## src/rtl/debounce_pkg.sv

```systemverilog
// Shared types for the input debouncer: qualification FSM state encoding.
package debounce_pkg;

    typedef enum logic {
        IDLE    = 1'b0,
        QUALIFY = 1'b1
    } state_t;

endpackage

```

## src/rtl/sync_2ff.sv

```systemverilog
// Two-flop synchronizer for a single asynchronous bit; 2-edge latency, resets to 0.
// No backpressure; the input is sampled every cycle.
module sync_2ff (
    input  logic clk,
    input  logic rst,
    input  logic d,
    output logic q
);

    logic s1_q, s1_d;
    logic s2_q, s2_d;

    always_comb begin
        s1_d = d;
        s2_d = s1_q;
    end

    always_ff @(posedge clk or posedge rst) begin
        if (rst) begin
            s1_q <= 1'b0;
            s2_q <= 1'b0;
        end else begin
            s1_q <= s1_d;
            s2_q <= s2_d;
        end
    end

    assign q = s2_q;

endmodule

```

## src/rtl/input_debouncer.sv

```systemverilog
// Debounces a raw input; dout changes DEBOUNCE_CYCLES+2 edges after a clean din edge.
// No backpressure. Rise/fall pulse outputs are built only with DEBOUNCE_PULSE_EN defined.
module input_debouncer
    import debounce_pkg::*;
#(
    parameter int unsigned DEBOUNCE_CYCLES = 16
) (
    input  logic clk,
    input  logic rst,
    input  logic din,
    output logic dout,
    output logic rise,
    output logic fall,
    output logic busy
);

    localparam int unsigned CNT_W = $clog2(DEBOUNCE_CYCLES + 1);
    localparam logic [CNT_W-1:0] CNT_LAST = CNT_W'(DEBOUNCE_CYCLES - 1);
    localparam logic [CNT_W-1:0] CNT_ONE  = CNT_W'(1);

    logic             din_s;
    state_t           state_q, state_d;
    logic [CNT_W-1:0] cnt_q, cnt_d;
    logic             dout_q, dout_d;
    logic             busy_q, busy_d;

    sync_2ff u_sync (
        .clk (clk),
        .rst (rst),
        .d   (din),
        .q   (din_s)
    );

    always_comb begin
        state_d = state_q;
        cnt_d   = cnt_q;
        dout_d  = dout_q;
        case (state_q)
            IDLE: begin
                if (din_s != dout_q) begin
                    // With a one-cycle window the first differing edge already qualifies.
                    if (CNT_LAST == '0) begin
                        dout_d = ~dout_q;
                    end else begin
                        state_d = QUALIFY;
                        cnt_d   = CNT_ONE;
                    end
                end
            end
            QUALIFY: begin
                if (din_s == dout_q) begin
                    state_d = IDLE;
                    cnt_d   = '0;
                end else if (cnt_q == CNT_LAST) begin
                    dout_d  = ~dout_q;
                    state_d = IDLE;
                    cnt_d   = '0;
                end else begin
                    cnt_d = cnt_q + CNT_ONE;
                end
            end
            default: begin
                state_d = IDLE;
                cnt_d   = '0;
            end
        endcase
        busy_d = (state_d == QUALIFY);
    end

    always_ff @(posedge clk or posedge rst) begin
        if (rst) begin
            state_q <= IDLE;
            cnt_q   <= '0;
            dout_q  <= 1'b0;
            busy_q  <= 1'b0;
        end else begin
            state_q <= state_d;
            cnt_q   <= cnt_d;
            dout_q  <= dout_d;
            busy_q  <= busy_d;
        end
    end

    assign dout = dout_q;
    assign busy = busy_q;

`ifdef DEBOUNCE_PULSE_EN
    logic rise_q, rise_d;
    logic fall_q, fall_d;

    // Pulses are registered alongside dout so they line up with its new value.
    always_comb begin
        rise_d = dout_d & ~dout_q;
        fall_d = ~dout_d & dout_q;
    end

    always_ff @(posedge clk or posedge rst) begin
        if (rst) begin
            rise_q <= 1'b0;
            fall_q <= 1'b0;
        end else begin
            rise_q <= rise_d;
            fall_q <= fall_d;
        end
    end

    assign rise = rise_q;
    assign fall = fall_q;
`else
    assign rise = 1'b0;
    assign fall = 1'b0;
`endif

endmodule

```

## config.mk

```make
export PLATFORM = asap7
export DESIGN_NAME = input_debouncer
export DESIGN_NICKNAME = d
export VERILOG_FILES = /design/src/rtl/debounce_pkg.sv /design/src/rtl/sync_2ff.sv /design/src/rtl/input_debouncer.sv
export SDC_FILE = /design/constraint.sdc
export NUM_CORES = 1
export LEC_CHECK = 0
export CAP_MARGIN = 20
export CORE_MARGIN = 1
export CORE_UTILIZATION = 30
export CORNER = WC
export CTS_CLUSTER_DIAMETER = 30
export DETAILED_ROUTE_END_ITERATION = 12
export DONT_BUFFER_PORTS = 1
export GPL_ROUTABILITY_DRIVEN = 0
export PLACE_DENSITY = 0.43
export SYNTH_ARGS = -nofsm -noshare
export SYNTH_HDL_FRONTEND = slang
export SYNTH_SLANG_ARGS = --single-unit
```

## constraint.sdc

```tcl
# times in ps, capacitances in fF
create_clock -name clk -period 680 [get_ports clk]
set_input_delay 136 -clock clk [delete_from_list [all_inputs] [get_ports clk]]
set_output_delay 136 -clock clk [all_outputs]
set_load 0.5 [all_outputs]
```

==> metrics, run 1 <==
status=finished clean; post-cts resize count=0; P&R area growth vs syn=21.3%; largest net degree at the start of global routing=10; switching power=0.00000702 W; I/O pin count=7; area share of the largest cell type after synthesis=50.9%; DR iter-0 viols=0; Comb power frac=11.3%; row cnt=17; Tmin final=363 ps; Final ANT Viol Nets=0; max_cap viols=0; worst-margin pin slew=121 ps; Peak VDD IR=0.00126 V; Worst path top cell family by delay=flip-flops; register area share after synthesis=50.9%; CP cell instances=INVx2; WP buf/inv=1; maximum clock path buffer count=2; Starting Density=31.1%; TritonRoute pass-1 iters=1; share of cells above drive strength 1=24.1%; RSZ-0062 raised after global routing=false; Critical Path Start Type=register; Final Hold Vio Count=0; Yosys reg bits=9; all-layer global routing usage=3.34%; HP Class=in2reg; port bufs=0; routed wl M3=48 microns; htree depth=1; vias in the first global route=389; global-route wire length before repair=165 microns; CTS root buf=BUFx2; drt drc=0; number of synthesis warnings=1; Clock power frac=49.1%; nets@finish=58; routed wire length per instance=1.11 microns; Syn Area/Cell=0.146 sq um; Setup TNS=0 ps; Critical Path Fanout Max=8; remaining global-route overflow=0; hold-fix buffer count after cts=0; leading area contributor after synthesis=DFFASRHQNx1; Area contributors post-synth=DFFASRHQNx1 51%, XNOR2x2 4.8%, OA21x2 4.6%, BUFx2 4.3%, NAND2x1 3.9%; Die ar.=45.3 sq um; # fillers=114; clk sinks=9; top_reg_cell synth=DFFASRHQNx1; WL final=98 microns; later-pin clock latency in the skew report=58 ps; sw frac=26.9%; count of cell types in the netlist=19; M4 wire len=7 microns; clk slew on worst S/H paths=30 ps; clock skew=4.12 ps; Seq pwr share=39.6%; Max Clk Rate=2750 MHz; fin crit share=53.4%; ys async rst share=100%; ant diodes=0; critical path's largest stage delay=135 ps; Critical-path top delay cell=DFFASRHQNx1; crit end category=primary output; vias after detailed routing=399; list of most frequent post-synthesis cells=9 x DFFASRHQNx1, 5 x INVx1, 4 x BUFx2; # setup viols final=0; Die Span X=6.73 microns; Core Util, Final=37.7%; CTS tree=done; Gate Count Post-Synth=46; PwrDens=3210 nW/um^2; die height=6.73 microns; vias per inst=4.53; critical path class=reg2out; Critical Path RT=544 ps; critical path arrival=227 ps; Rel. slew slack=62.1%; postcts setup bufs=0; Cell Area, Synth=6.71 sq um; Pint=0.0000190 W; leakage power figure=63.8 nW; WL M2=35 microns; count leader, synth=DFFASRHQNx1; Slew Viols, Final=0; DP HPWL=77.5 microns; Core ar.=21.6 sq um; CTS buffer count=3
[through the flow]
stage          power (W)  cells  setup slack [ps]  cell area (sq um)  hold WS [ps]
6_report       0.0000261     88               317               8.14          48.0
5_1_grt        0.0000273     88               301               8.14          40.1
4_1_cts        0.0000263     88               312               8.14          45.9
2_1_floorplan  0.0000134     55               385               7.10          67.2
3_3_place_gp   0.0000135     84               376               7.71          68.3
3_5_place_dp   0.0000135     84               371               7.71          69.9
[layout by cell type, fill, tap and decap left out]
master	count
AO32x1	2
NOR2x1	3
OR4x1	2
NAND2x1	3
INVx2	1
TIEHIx1	9
BUFx2	3
OAI21x1	1
INVx1	5
AND2x2	2
TIELOx1	2
NOR3x1	1
OA21x2	3
DFFASRHQNx1	9
AND3x1	1
OR3x1	3
XNOR2x2	2
BUFx10	1
XOR2x2	1
[power groups by stage]
stage	combinational [W]	clock [W]	sequential, W
4_1_cts	0.00000294	0.0000131	0.0000103
5_1_grt	0.00000313	0.0000137	0.0000104
3_3_place_gp	0.00000292	0	0.0000105
2_1_floorplan	0.00000317	0	0.0000103
6_report	0.00000294	0.0000128	0.0000103
3_5_place_dp	0.00000294	0	0.0000105
[path summary, 6_finish.rpt]
check | slack (ps) | end | startpoint | depth (start not counted)
worst max-delay path | 317 | busy | busy | 1
worst min register to register | 69 | u_sync.q | u_sync.s1_q | 1
min in group asynchronous | 74 | u_sync.s1_q | rst | 1
worst min-delay path | 48 | u_sync.s1_q | din | 0
max in group asynchronous | 574 | cnt_q[1] | rst | 1
worst max register to register | 371 | dout | cnt_q[0] | 3
[area by class of cell]
class                   instances  area, sq um  area share, %
clock buffers                   4        0.423           5.20
inverters                       6        0.277           3.41
multi-input cells              24         2.55           31.4
flip-flops and latches          9         3.41           41.9
well taps                      34        0.991           12.2
tie cells                      11        0.481           5.91
[cells by family after synthesis]
family | share of synthesized area [%]
other | 1.30
buffers and inverters | 9.78
DFF | 50.9
AOI/OAI and AO/OA | 9.78
and+or+nand+nor | 21.1
xor gates and xnor gates | 7.17
[per-layer routing]
| layer | part of all wire [%] | global-route usage (%) |
|---|---|---|
| M7 | 0 | 0 |
| M6 | 0 | 0 |
| M5 | 6.1 | 2.69 |
| M4 | 7.1 | 2.24 |
| M3 | 49 | 6.23 |
| M2 | 36 | 5.55 |
[state kept, by name (all words and copies together), names as in the netlist]
signal,flops
busy,1
cnt_q,5
dout,1
u_sync.q,1
u_sync.s1_q,1
No activity file was read; power rests on OpenSTA's default activity.
==> run 2: changes to the inputs <==
--- a/config.mk
+++ b/config.mk
@@ -13,7 +13,7 @@
 export DETAILED_ROUTE_END_ITERATION = 12
 export DONT_BUFFER_PORTS = 1
 export GPL_ROUTABILITY_DRIVEN = 0
-export PLACE_DENSITY = 0.43
+export PLACE_DENSITY = 0.45
 export SYNTH_ARGS = -nofsm -noshare
 export SYNTH_HDL_FRONTEND = slang
 export SYNTH_SLANG_ARGS = --single-unit
==> constraint.sdc (replaced) <==
# times in ps, capacitances in fF
create_clock -name clk -period 300 [get_ports clk]
set_input_delay 60 -clock clk [delete_from_list [all_inputs] [get_ports clk]]
set_output_delay 60 -clock clk [all_outputs]
set_load 0.5 [all_outputs]
==> run 2 against run 1 <==
Against the previous run: setup slack got worse by 300 ps; global-route usage is 0.22 points lower; first-iteration DRC count unchanged.
==> metrics, run 2 (synthesis gave the netlist of run 1 again) <==
worst reg2reg path depth=3 (unchanged); worst-margin pin slew=120 ps (-1.28 ps); share of cells above drive strength 1=33.9% (+9.8 points); clk sinks=9 (unchanged); post-cts resize count=0 (unchanged); worst hold slack=26.6 ps (-21.4 ps); WP buf/inv=0 (-1); HP Class=in2async; Worst R2R Setup Slack=12 ps (-359 ps); crit end category=register; Critical-path top delay cell=DFFASRHQNx1; Tmin final=288 ps; Final Hold Vio Count=0 (unchanged); maximum clock path buffer count=2 (unchanged); max reg flops=5 (unchanged); ant diodes=0 (unchanged); remaining global-route overflow=0 (unchanged); Starting Density=31.1% (unchanged); post-layout instance area=8.66 sq um (+6.5%); critical path arrival=316 ps (+88 ps); CP cell instances=XOR2x2 -> AND2x2 -> AO32x1; htree depth=1 (unchanged); most used routing layer=M2; die height=6.73 microns (unchanged); # setup viols final=0 (unchanged); later-pin clock latency in the skew report=57 ps (about the same); total power=0.0000526 W (+100%); critical path's largest stage delay=110 ps (-24 ps); P&R area growth vs syn=29.1%; Die ar.=45.3 sq um (unchanged); # fillers=114 (unchanged); CTS buffer count=3 (unchanged); CTS root buf=BUFx2; Max Clk Rate=3470 MHz; TritonRoute pass-1 iters=1 (unchanged); vias in the first global route=378 (-2.8%); nets@finish=66 (+14%); port bufs=0 (unchanged); Critical Path RT=328 ps (-216 ps); routed wire length per instance=1.02 microns (-8.3%); Critical R2R Launch=dout; Most flops, register=cnt_q; fin crit share=96.1%; M4 usage=2.24% (unchanged); Worst path top cell family by delay=flip-flops; grt M2 use=6.18% (+0.63 points); DP HPWL=78 microns (+0.65%); Die Span X=6.73 microns (unchanged); WL final=98 microns (unchanged); clk slew on worst S/H paths=28 ps (-2 ps); crit path from=dout; max_cap viols=0 (unchanged); largest net degree at the start of global routing=10 (unchanged); vias after detailed routing=435 (+9.0%); Setup TNS=0 ps (unchanged); Placed Area=8.15 sq um (+5.7%); vias per inst=4.53 (about the same); status=finished clean; global-route wire length before repair=159 microns (-3.6%); row cnt=17 (unchanged); leakage power figure=71.4 nW (+12%); DR iter-0 viols=0 (unchanged); most frequent cells in the layout=11 x BUFx2, 9 x DFFASRHQNx1, 9 x TIEHIx1; Rel. slew slack=62.5% (+0.40 points); GR Util M3=5.42% (-0.81 points); most common cell after layout, fill and taps aside=BUFx2; Critical Path Fanout Max=5 (-3); I/O pin count=7 (unchanged); postcts setup bufs=0 (unchanged); Peak VDD IR=0.00123 V (-2.3%); CTS tree=done; drt drc=0 (unchanged); all-layer global routing usage=3.13% (-0.22 points); Core ar.=21.6 sq um (unchanged); Slew Viols, Final=0 (unchanged); CP Depth=3 (+2); critical path class=reg2reg; PwrDens=6080 nW/um^2 (+90%); clock skew=3.58 ps (-0.535 ps); Critical Path Start Type=register; Final ANT Viol Nets=0 (unchanged); RSZ-0062 raised after global routing=false
[run 2: worst register-to-register path: cells and delay by family, from the launching register on]
| family | cells | stage delay [ps] |
|---|---|---|
| xor gates and xnor gates | 1 | 74 |
| AOI/OAI and AO/OA | 1 | 37 |
| DFF | 1 | 110 |
| and+or+nand+nor | 1 | 37 |
[run 2: timing repair]
action / 4_1_cts / 5_1_grt
setup endpoints to repair: 0 / 0
endpoints found under the hold margin: 1 / 9
hold buffers: 2 / 1
[run 2: power by group]
group,total [W],leakage [nW],internal [W],switching [W]
clock,0.0000202,3.77,0.0000105,0.00000971
sequential,0.0000222,19.4,0.0000209,0.00000126
combinational,0.0000103,48.2,0.00000535,0.00000487
[run 2: layout make-up]
class                   count  area (sq um)  area share (%)
flip-flops and latches      9          3.41            39.4
well taps                  34         0.991            11.4
tie cells                  11         0.481            5.56
multi-input cells          24          2.55            29.5
repair buffers              8         0.656            7.58
inverters                   6         0.277            3.20
clock buffers               4         0.292            3.37
[run 2: per-stage QoR]
stage / worst slack, ps / cells / util (%)
after floorplan: 4.66 / 55 / -
after global placement: 13.0 / 89 / 37.8
after detailed placement: 11.9 / 89 / 37.8
after CTS: 12.5 / 95 / 39.8
after global routing: 3.59 / 96 / 40.2
final: 11.8 / 96 / 40.2
[run 2: path summary, 6_finish.rpt]
check / to
max in group asynchronous: cnt_q[0]
hold reg to reg: u_sync.q
hold / removal: cnt_q[3]
setup reg to reg: cnt_q[2]
setup / recovery: cnt_q[2]
min in group clk: u_sync.s1_q
[run 2: routing by layer]
layer	wire length, microns	up-vias
M7	0	-
M6	0	0
M5	5	0
M4	9	7
M3	45	14
M2	38	250
M1	-	164
==> run 3: changes to the inputs <==
--- a/config.mk
+++ b/config.mk
@@ -9,6 +9,7 @@
 export CORE_MARGIN = 1
 export CORE_UTILIZATION = 30
 export CORNER = WC
+export CTS_BUF_LIST = BUFx8_ASAP7_75t_R
 export CTS_CLUSTER_DIAMETER = 30
 export DETAILED_ROUTE_END_ITERATION = 12
 export DONT_BUFFER_PORTS = 1
==> run 3 against run 2 <==
Against the previous run: critical path depth rose by 1; via count fell by 2.1%; clock power rose by 86%; cell count fell by 2.1%; combinational power fell by 4%; critical endpoint is now cnt_q[1]; largest cell class unchanged.
==> metrics, run 3 (synthesis gave the netlist of run 1 again) <==
status=finished clean; later-pin clock latency in the skew report=59 ps (+3 ps); Slew Viols, Final=0 (unchanged); fin crit share=95.4% (-0.70 points); Final ANT Viol Nets=0 (unchanged); CTS tree=done; crit end category=register; port bufs=0 (unchanged); global-route wire length before repair=161 microns (+1.3%); Die Span X=6.73 microns (unchanged); DP HPWL=78 microns (unchanged); Critical Path Start Type=register; I/O pin count=7 (unchanged); htree depth=1 (unchanged); postcts setup bufs=0 (unchanged); Starting Density=31.1% (unchanged); hold-fix buffer count after cts=1 (-1); Critical Path Fanout Max=3 (-2); vias per inst=4.53 (about the same); max reg flops=5 (unchanged); critical path class=reg2reg; CP cell instances=BUFx2 -> XNOR2x2 -> OR3x1 -> NAND2x1; WL final=99 microns (+1.0%); Critical-path top delay cell=DFFASRHQNx1; most frequent cells in the layout=9 x DFFASRHQNx1, 9 x TIEHIx1, 6 x INVx1; worst-margin pin slew=118 ps (-1.39 ps); TritonRoute pass-1 iters=3 (+2); all-layer global routing usage=3.28% (+0.15 points); Reg2Reg Capture Point=cnt_q[1]; clock skew=1.19 ps (-2.40 ps); CTS root buf=BUFx8; clk slew on worst S/H paths=16 ps (-12 ps); clk sinks=9 (unchanged); largest net degree at the start of global routing=10 (unchanged); Final Hold Vio Count=0 (unchanged); WP buf/inv=1 (+1); post-cts resize count=0 (unchanged); ant diodes=0 (unchanged); Peak VDD IR=0.00201 V (+63%); DR iter-0 viols=7 (+7); RSZ-0062 raised after global routing=false; worst reg2reg path depth=4 (+1); Core ar.=21.6 sq um (unchanged); maximum clock path buffer count=2 (unchanged); share of cells above drive strength 1=30.0% (-3.9 points); Most flops, register=cnt_q; max_cap viols=0 (unchanged); PwrDens=7930 nW/um^2 (+30%); Cells after DPL=89 (unchanged); die height=6.73 microns (unchanged); worst hold slack=2.25 ps (-24.3 ps); drt drc=0 (unchanged); HP Class=in2async; vias in the first global route=380 (+0.53%); worst setup path endpoint=cnt_q[1]; Max Clk Rate=3500 MHz (+0.73%); Tmin final=286 ps (-2.09 ps); critical path's largest stage delay=91 ps (-20 ps); vias after detailed routing=426 (-2.1%); routed wire length per instance=1.05 microns (+3.2%); critical path arrival=315 ps (about the same); crit path from=cnt_q[1]; P&R area growth vs syn=31.1%; Critical Path RT=329 ps (+2 ps); Die ar.=45.3 sq um (unchanged); remaining global-route overflow=0 (unchanged); Worst path top cell family by delay=flip-flops; row cnt=17 (unchanged); # setup viols final=0 (unchanged); CTS buffer count=3 (unchanged); nets@finish=64 (-3.0%); Rel. slew slack=63.0% (+0.43 points); Setup TNS=0 ps (unchanged); CP Depth=4 (+1); final cell count without fillers=94 (-2.1%); leakage power figure=76.0 nW (+6.4%); Critical R2R Launch=cnt_q[1]; Worst R2R Setup Slack=14 ps (+2 ps)
-- run 3: final cells by class --
class                           count  area, sq um
Clock inverter                      1       0.0437
Clock buffer                        3        0.525
Multi-Input combinational cell     24         2.55
Timing Repair Buffer                6        0.510
Sequential cell                     9         3.41
Tie cell                           11        0.481
Fill cell                         112         12.8
Tap cell                           34        0.991
Inverter                            6        0.277
-- run 3: worst min path at each step --
stage / start / endpoint / slack [ps] / cells after the start
after floorplan: din / u_sync.s1_q / 41 / 0
after global routing: din / u_sync.s1_q / 1 / 1
after detailed placement: din / u_sync.s1_q / 41 / 0
final: rst / cnt_q[3] / 2 / 1
after global placement: din / u_sync.s1_q / 41 / 0
after CTS: din / u_sync.s1_q / 2 / 1
-- run 3: routing by layer --
metal | up-vias | global-route usage, % | wire length, microns
M7 | - | 0 | 0
M6 | 0 | 0 | 0
M5 | 0 | 2.69 | 7
M4 | 9 | 2.24 | 9
M3 | 16 | 5.64 | 44
M2 | 241 | 5.91 | 37
M1 | 160 | - | -
-- run 3: worst reg2reg max path, delay by kind of cell, from the launching register on --
family	cells	stage delay, ps
flip-flops	1	91
XOR/XNOR	1	55
AND/OR/NAND/NOR	2	68
buffers and inverters	1	43
-- run 3: where the power goes --
group | leakage [nW] | total, W | switching, W | internal [W]
sequential | 19.4 | 0.0000223 | 0.00000128 | 0.0000210
combinational | 46.3 | 0.00000990 | 0.00000476 | 0.00000509
clock | 10.3 | 0.0000375 | 0.0000106 | 0.0000269
total | 76.0 | 0.0000697 | 0.0000166 | 0.0000530
-- run 3: stage by stage --
step,util (%),setup WS (ps),area [sq um],power (W)
CTS,40.8,14.4,8.79,0.0000707
global route,40.8,7.36,8.79,0.0000726
detailed placement,37.8,11.9,8.15,0.0000324
global placement,37.8,13.0,8.15,0.0000324
finish,40.8,13.9,8.79,0.0000697
floorplan,-,4.66,7.10,0.0000304
